`src/rtl/flag_register.sv`:
```
// ALU adder/subtractor with a registered NZCV flag file, a two-state validity
// FSM and a saturating count of committed flag writes.
module flag_register #(
  parameter int WIDTH = 64
) (
  input  logic             clk,
  input  logic             reset,
  input  logic [WIDTH-1:0] a,
  input  logic [WIDTH-1:0] b,
  input  logic             subtract,
  input  logic             set_flags,
  input  logic             stall,
  input  logic             clear,
  output logic [WIDTH-1:0] result,
  output logic             negative,
  output logic             zero,
  output logic             carry,
  output logic             overflow,
  output logic             flags_valid,
  output logic [7:0]       write_count
);

  typedef enum logic {EMPTY, VALID} state_t;

  state_t           state, state_next;
  logic [WIDTH-1:0] b_eff;
  logic [WIDTH:0]   sum;
  logic             n_next, z_next, c_next, v_next;
  logic             commit, do_clear;

  function automatic logic [7:0] sat_inc(input logic [7:0] cnt);
    return (cnt == 8'hFF) ? cnt : cnt + 8'd1;
  endfunction

  // Subtraction is a + ~b + 1, so carry-out means "no borrow".
  always_comb begin
    b_eff  = subtract ? ~b : b;
    sum    = {1'b0, a} + {1'b0, b_eff} + {{WIDTH{1'b0}}, subtract};
    result = sum[WIDTH-1:0];
    n_next = sum[WIDTH-1];
    z_next = (sum[WIDTH-1:0] == '0);
    c_next = sum[WIDTH];
    v_next = (a[WIDTH-1] == b_eff[WIDTH-1]) && (sum[WIDTH-1] != a[WIDTH-1]);
  end

  // A stall freezes everything, and clear outranks a flag-setting instruction.
  assign do_clear = clear & ~stall;
  assign commit   = set_flags & ~stall & ~clear;

  always_comb begin
    state_next = state;
    if (do_clear)
      state_next = EMPTY;
    else if (commit)
      state_next = VALID;
  end

  always_ff @(posedge clk or posedge reset) begin
    if (reset)
      state <= EMPTY;
    else
      state <= state_next;
  end

  assign flags_valid = (state == VALID);

  always_ff @(posedge clk or posedge reset) begin
    if (reset) begin
      negative    <= 1'b0;
      zero        <= 1'b0;
      carry       <= 1'b0;
      overflow    <= 1'b0;
      write_count <= 8'd0;
    end else if (do_clear) begin
      negative    <= 1'b0;
      zero        <= 1'b0;
      carry       <= 1'b0;
      overflow    <= 1'b0;
      write_count <= 8'd0;
    end else if (commit) begin
      negative    <= n_next;
      zero        <= z_next;
      carry       <= c_next;
      overflow    <= v_next;
      write_count <= sat_inc(write_count);
    end
  end

endmodule

```
`config.mk`:
```
export PLATFORM = ihp-sg13g2
export DESIGN_NAME = flag_register
export DESIGN_NICKNAME = d
export VERILOG_FILES = /design/src/rtl/flag_register.sv
export SDC_FILE = /design/constraint.sdc
export NUM_CORES = 1
export LEC_CHECK = 0
export BUFFER_PORTS_ARGS = -buffer_cell sg13g2_buf_2
export CAP_MARGIN = 20
export CORE_ASPECT_RATIO = 0.5
export CORE_MARGIN = 35
export CORE_UTILIZATION = 55
export DETAILED_ROUTE_END_ITERATION = 16
export GPL_TIMING_DRIVEN = 0
export PLACE_DENSITY = 0.8
export SYNTH_ARGS = -nofsm -noshare
export SYNTH_HDL_FRONTEND = slang
export SYNTH_SLANG_ARGS = --single-unit
```
`constraint.sdc`:
```
create_clock -name clk -period 3.9 [get_ports clk]
set_input_delay 0.195 -clock clk [delete_from_list [all_inputs] [get_ports clk]]
set_output_delay 0.195 -clock clk [all_outputs]
set_load 0.005 [all_outputs]
```
Word level (Yosys, flattened, before mapping)
Index checks and enable logic that the tools add are counted.

$add $sub $neg: 3. Multipliers: 0. Divide/modulo/power cells: 0. Order comparisons: 0. Equal/unequal tests: 4. Shift-type cells: 0. Multiplexer cells: 14. Bitwise logic cells: 6. Reduce and logical (&&, ||, !) cells: 4.

Operators by type and width (number): adder 64 x 64 -> 65 bit (1); adder 65 x 1 -> 65 bit (1); zero test 64 bit (1); 2-to-1 mux 64 bit (1); inverter 64 bit (1); 2-to-1 mux 8 bit (3); 2-to-1 mux 1 bit (10); adder 8 x 1 -> 8 bit (second input constant) (1); equality test 8 bit (second input constant) (1); bitwise AND 1 bit (3); inequality test 2 bit (second input constant) (1); inverter 1 bit (2); AND reduction 2 bit (1); nonzero test 2 bit (1); equality test 1 bit (1); logical AND 1 bit (1); inequality test 1 bit (1).

Register bits after elaboration: 13. Latch bits: 0. Bits in writable memories: 0. Memory bits (read-only): 0. Output and inout port bits: 77. Word-level logic and storage cells: 37. Memories: 0.

Depth between registers and ports, before layout
Gate-level depths: netlist (run 1).

Depth in word-level cells: 8. Gate-level depth with buffers: 26. Mapped depth without buffers: 16.

Worst setup path before layout (run 1)
OpenSTA, ideal clock, no wires.

Path type: input port to flip-flop. Start: in subtract. End: reg zero. Library setup time: 129 ps. Data arrival time: 2680 ps. Required time: 3771 ps. Slack: 1091 ps. Stages on the path: 24. Path buffers: 9. Path through: buf_8 > buf_16 > buf_16 > buf_16 > buf_16 > buf_8 > buf_8 > buf_8 > buf_8 > xor2_1 > nand2_1 > xnor2_1 > nor4_1 > nor2b_1 > o21ai_1 > or4_1 > or4_1 > or4_1 > or4_1 > nor4_1 > nand4_1 > nor4_1 > nand4_1 > o21ai_1.

Cells in the longest elaborated chain, start to end: 6.

RTL lines: from (decl) (RTL line 10) `input logic subtract,`; 2-to-1 mux 64 bit (RTL line 37) `b_eff = subtract ? ~b : b;`; adder 64 x 64 -> 65 bit (RTL line 38) `sum = {1'b0, a} + {1'b0, b_eff} + {{WIDTH{1'b0}}, subtract};`; adder 65 x 1 -> 65 bit (*) (RTL line 38); net result[1] (RTL line 14) `output logic [WIDTH-1:0] result,`; zero test 64 bit (*) (RTL line 41) `z_next = (sum[WIDTH-1:0] == '0);`; 2-to-1 mux 1 bit (*) (RTL line 80) `end else if (commit) begin`; 2-to-1 mux 1 bit (*) (RTL line 74) `end else if (do_clear) begin`; to (signal assigned) (RTL line 82) `zero <= z_next;`; to (decl) (RTL line 16) `output logic zero,`.

The timed path passes the listed nets; every way through them passes the cells marked *. The select of a mux whose other input is x is not followed. A chain may end at the register's enable or synchronous reset.

Final worst setup path (run 1)
Start: in subtract. End: reg zero.

Cells in the longest elaborated chain, start to end: 6.

RTL lines (RTL line): 2-to-1 mux 64 bit (37); adder 64 x 64 -> 65 bit (38); adder 65 x 1 -> 65 bit (*) (38); zero test 64 bit (*) (41); 2-to-1 mux 1 bit (*) (80); 2-to-1 mux 1 bit (*) (74).

Every way passes the cells marked *; elsewhere a longest branch is shown, timed or not. The select of a mux whose other input is x is not followed.

==> reports/results.ini, run 1 <==
[sta]
finalSetupViolCount=0
layout_setup_ws_ps=186
slew_headroom_pct=87.9
hold_violations=0
worst_pin_slew_ps=304
clock.fmax_mhz=269
finClkSkew_ps=0.646
holdWs_ps=258
drv_fanout=0
min_period_ps=3710
slew_viol_final=0
final.period_utilization_pct=95.2

[clocking]
cts_sinks=13
clkLatencyLatePin_ps=130
htree_levels=1
clkSlewWorstSetupHoldPaths_ps=30
root_buffer=buf_8
cts_tree=built
cts_made_buffers=3
cts-hold-fix-buffers=0
clockBufferDepth=2

[setup_path]
critPathMaxStageDelay_ps=170
critical_path_buf_inv_count=21
worstSetupStartpointType=input port
cp.arrival_ps=3710
path_class=input port to flip-flop
path_common_cell=buf_16
cp_slowest_cell=or2_1
crit_family=buffers and inverters
crit_path_end_kind=flip-flop
cp_max_fo=8
cp.required_ps=3900

[route]
firstDrtPassIters=5
drtIter0Drc=1103
drc=0
avgViaCountPerCell=6.74
wl_per_cell_um=30.2
final_antenna_net_count=0
vias=11925
wirelength_um=53400

[run_status]
outcome=finished, final reports clean

[worst_hold_path]
hold_path.class=input port to flip-flop

[synthesis]
synth_top_area_share_pct=12.3
netlist_area_um2=16500
synth.avg_cell_area_um2=10.5
synth_top_flop_cell=dfrbpq_1
synth-compound-area-share_pct=26.4
syn-num-nets=1696
ys_ff_latch=13
yosys.area_share.simple_pct=33.1
ys_top_cells_by_count=o21ai_1 (172), xnor2_1 (140), a21oi_1 (132)
synth-seq-area-share_pct=3.87
yosysMostFrequentCell=o21ai_1
synth_xor_area_share_pct=17.9
muxShareOfSynthArea_pct=1.32
yosys.area.top_type=xnor2_1
netlist_instances=1562
ys_warn_count=1
synth_comb_area_leader=simple AND/OR/NAND/NOR gates
synth.distinct_cells=38
netlist_top_cells_area=xnor2_1 (12%), o21ai_1 (9.5%), a21oi_1 (7.3%)

[finish]
final_cells=1770
antennaDiodeCount=0
final_util_pct=66.4
syn_to_final_growth_pct=15.4
nNetsFinal=1905
drive_above_1_share_pct=13.6

[floorplanning]
initial_core_util_pct=57.5
well_tap_count=0
dieArea_um2=60600
rows=31
chipHeight_um=192
pin_count=211
die_w_um=315
core_area_um2=28600

[global_route]
grt_pass1_wl_um=75100
grt_use_total_pct=10.6
globalRouteOverflowTotal=0
grt_pass1_vias=10460
grt_max_degree=9
antenna_found_initial=0

[placement]
portBuffers=90
dp_slack_ps=-3720
post-place-cells=1706
place_congestion=0.548
dp_hpwl_um=44200

[pwr]
total_power_w=0.00157
peakVddDrop_uv=1560
leakage_nw=731
p_per_area_nw_per_um2=82.4

[job]
drv_cap=0

## cell type report
class / instances / area [µm²]
Clock inverter: 1 / 5.44
Inverter: 88 / 484
Sequential cell: 13 / 637
Fill cell: 1519 / 9610
Buffer: 209 / 2570
Clock buffer: 3 / 70.8
Multi-Input combinational cell: 1251 / 13000
Timing Repair Buffer: 205 / 2230
## power breakdown
part,internal [W],switching [W]
Combinational,0.000570,0.000711
Sequential,0.000192,0.00000371
Clock,0.0000575,0.0000311
Total,0.000820,0.000746
## placed cells by master (no fill, tap or decap), types with 5 or more instances in the layout
cell type / netlist / final
o21ai_1: 172 / 172
buf_16: 5 / 21
nor3_1: 43 / 42
xor2_1: 63 / 63
xnor2_1: 140 / 140
or2_1: 42 / 42
buf_2: 41 / 131
nor4_1: 10 / 6
buf_4: 25 / 36
a221oi_1: 32 / 32
inv_1: 87 / 88
nand2_1: 98 / 97
nand4_1: 10 / 10
nor2b_1: 53 / 52
nand3_1: 74 / 74
nor4_2: 2 / 6
or4_1: 15 / 15
nand3b_1: 15 / 15
nand2b_1: 68 / 68
mux2_1: 12 / 12
dfrbpq_1: 13 / 13
nor2_1: 87 / 87
a21oi_1: 132 / 131
a22oi_1: 54 / 54
a21o_1: 39 / 39
and3_1: 10 / 10
buf_8: 26 / 33
and2_1: 62 / 62
buf_1: 113 / 196
or3_1: 5 / 5
## what timing repair did
action                                  in CTS  in global routing
gates resized for setup                     97                 13
endpoints found under the setup margin      62                  4
setup buffers                               30                 35
pin swaps                                   17                 19
## state kept, by name, summed over array words and instances (netlist names)
name         cells
write_count      8
carry            1
flags_valid      1
negative         1
overflow         1
zero             1
## worst paths after layout
path	to	slack [ps]	startpoint	cells past startpoint
worst max-delay path	zero	190	subtract	34
worst min-delay path	carry	260	clear	2
worst max register to register	write_count[3]	2190	write_count[0]	13
worst min register to register	zero	280	zero	2
max in group asynchronous	flags_valid	3340	reset	3
min in group asynchronous	write_count[5]	450	reset	3
## layer usage
layer | GRT usage [%] | wire (µm) | vias to the layer above
Metal5 | 0 | 100 | -
Metal4 | 0.659 | 5150 | 14
Metal3 | 15.2 | 20800 | 903
Metal2 | 28.1 | 27300 | 5367
Metal1 | - | - | 5641
## per-stage QoR
stage,area [µm²],setup TNS [ps]
CTS,18700,0
finish,19000,0
floorplan,16500,0
detailed placement,17700,-98150
global route,19000,-28.4
global placement,17300,0
## cell families (layout without fill, tap and decap cells)
group,count (synthesis),after routing
multiplexers,12,12
AND/OR/NAND/NOR,604,604
buffers and inverters,298,506
flip-flops,13,13
XOR/XNOR,203,203
AO/OA/AOI/OAI,432,432
Power figures use the tool's default switching activity.
==> run 2: changes to the inputs <==
--- a/config.mk
+++ b/config.mk
@@ -12,6 +12,7 @@
 export CORE_UTILIZATION = 55
 export DETAILED_ROUTE_END_ITERATION = 16
 export GPL_TIMING_DRIVEN = 0
+export MAX_ROUTING_LAYER = Metal4
 export PLACE_DENSITY = 0.8
 export SYNTH_ARGS = -nofsm -noshare
 export SYNTH_HDL_FRONTEND = slang
==> run 2 against run 1 <==
Net effect: final cell count hardly changed; worst hold slack worse by 4.3 ps; via count is 0.33% lower; sequential power hardly changed; global-route usage is 4.1 points higher; sequential cell count stayed put; non-clock buffer count is 1 lower; routed wire length is 0.32% lower; total power hardly changed; core utilization hardly changed; critical endpoint unchanged; largest cell class unchanged; largest power group unchanged.
==> reports/results.ini, run 2 (synthesis gave the netlist of run 1 again) <==
[run_status]
outcome=finished, final reports clean

[sta]
slew_viol_final=0  ; unchanged
layout_setup_ws_ps=194  ; +8.28 ps
drv_fanout=0  ; unchanged
clock.fmax_mhz=270  ; +0.22%
slew_headroom_pct=88.8  ; +0.94 points
final.period_utilization_pct=95.0  ; -0.21 points
min_period_ps=3710  ; -8.28 ps
hold_violations=0  ; unchanged
holdWs_ps=254  ; -4.28 ps
finClkSkew_ps=0.166  ; -0.479 ps
worst_pin_slew_ps=280  ; -23.6 ps
finalSetupViolCount=0  ; unchanged

[clocking]
cts_sinks=13  ; unchanged
cts_made_buffers=3  ; unchanged
clkSlewWorstSetupHoldPaths_ps=30  ; about the same
clkLatencyLatePin_ps=130  ; about the same
clockBufferDepth=2  ; unchanged
root_buffer=buf_8
cts_tree=built
htree_levels=1  ; unchanged
cts-hold-fix-buffers=0  ; unchanged

[floorplanning]
initial_core_util_pct=57.5  ; unchanged
core_area_um2=28600  ; unchanged
chipHeight_um=192  ; unchanged
die_w_um=315  ; unchanged
pin_count=211  ; unchanged
well_tap_count=0  ; unchanged
dieArea_um2=60600  ; unchanged
rows=31  ; unchanged

[setup_path]
cp.arrival_ps=3700  ; about the same
path_common_cell=buf_16
cp_max_fo=8  ; unchanged
worstSetupStartpointType=input port
cp.required_ps=3900  ; about the same
path_class=input port to flip-flop
crit_path_end_kind=flip-flop
critPathMaxStageDelay_ps=170  ; about the same
cp_slowest_cell=or2_1

[pwr]
leakage_nw=732  ; +0.15%
total_power_w=0.00156  ; about the same
p_per_area_nw_per_um2=82.3  ; about the same
peakVddDrop_uv=1570  ; +0.64%

[global_route]
metal2_usage_pct=28.1  ; +0.035 points
grt_max_degree=9  ; unchanged
grt_pass1_wl_um=75300  ; +0.20%
grt_use_metal4_pct=0.644  ; -0.014 points
grt_use_total_pct=14.7  ; +4.1 points
globalRouteOverflowTotal=0  ; unchanged
antenna_found_initial=0  ; unchanged
grt_busiest_layer=Metal2
grt_pass1_vias=10510  ; +0.48%
use_metal3_pct=15.2  ; unchanged

[route]
wirelength_um=53200  ; -0.32%
drtIter0Drc=1062  ; -3.7%
avgViaCountPerCell=6.72  ; -0.27%
drc=0  ; unchanged
wl_per_cell_um=30.1  ; -0.26%
firstDrtPassIters=5  ; unchanged
final_antenna_net_count=0  ; unchanged
vias=11886  ; -0.33%

[finish]
antennaDiodeCount=0  ; unchanged
nNetsFinal=1904  ; -0.052%
drive_above_1_share_pct=13.6  ; about the same
syn_to_final_growth_pct=15.4  ; about the same
layout_commonest_cell=buf_1
largest-register=write_count
final_cell_mix=buf_1 (195), o21ai_1 (172), xnor2_1 (140), buf_2 (131), a21oi_1 (131)
largest_reg_flops=8  ; unchanged

[placement]
dp_slack_ps=-3720  ; unchanged
place_congestion=0.683  ; +25%
dp_hpwl_um=44200  ; unchanged
portBuffers=90  ; unchanged

[worst_hold_path]
hold_path.class=input port to flip-flop

[job]
drv_cap=0  ; unchanged

==> run 2: cell types whose count changed in the layout (fill, tap and decap cells not counted), sizes merged <==
cell and change:
buf -1
==> run 2: cell type report <==
cell class / count / area [µm²]
Buffer: 209 / 2570
Clock buffer: 3 / 70.8
Clock inverter: 1 / 5.44
Fill cell: 1515 / 9620
Inverter: 88 / 484
Multi-Input combinational cell: 1251 / 13000
Sequential cell: 13 / 637
Timing Repair Buffer: 204 / 2220
==> run 2: report_power, final <==
| part | switching, W | internal [W] |
|---|---|---|
| Combinational | 0.000710 | 0.000570 |
| Clock | 0.0000311 | 0.0000575 |
| Sequential | 0.00000372 | 0.000192 |
==> run 2: final timing paths <==
path	slack (ps)	end	cells past startpoint	from
max	190	zero	34	subtract
min	250	carry	2	clear
max reg2reg	2190	write_count[3]	13	write_count[0]
min reg2reg	280	zero	2	zero
max in group asynchronous	3340	flags_valid	3	reset
min in group asynchronous	450	negative	3	reset
==> run 2: layer usage <==
metal	wire length (µm)	vias to the layer above
Metal1	-	5655
Metal2	27300	5400
Metal3	21000	831
Metal4	4950	0
Metal5	0	-
==> run 2: stage by stage <==
step / util (%) / setup TNS (ps) / std cells / cell area [µm²]
floorplan: - / 0 / 1562 / 16500
global route: 66.4 / -17.4 / 1769 / 19000
global placement: 60.4 / 0 / 1652 / 17300
CTS: 65.2 / 0 / 1740 / 18700
finish: 66.4 / 0 / 1769 / 19000
detailed placement: 61.8 / -98150 / 1706 / 17700
==> run 2: what timing repair did <==
item	CTS	global route
pin swaps	17	19
hold endpoints to repair	0	0
setup endpoints to repair	62	4
resized for setup	97	13
setup buffers	30	34
==> run 2: worst max-delay path, delay by kind of cell <==
family / cells / cell delay [ps]
AND/OR/NAND/NOR: 7 / 890
buffers and inverters: 21 / 1940
XOR/XNOR: 1 / 160
AO/OA/AOI/OAI: 5 / 510
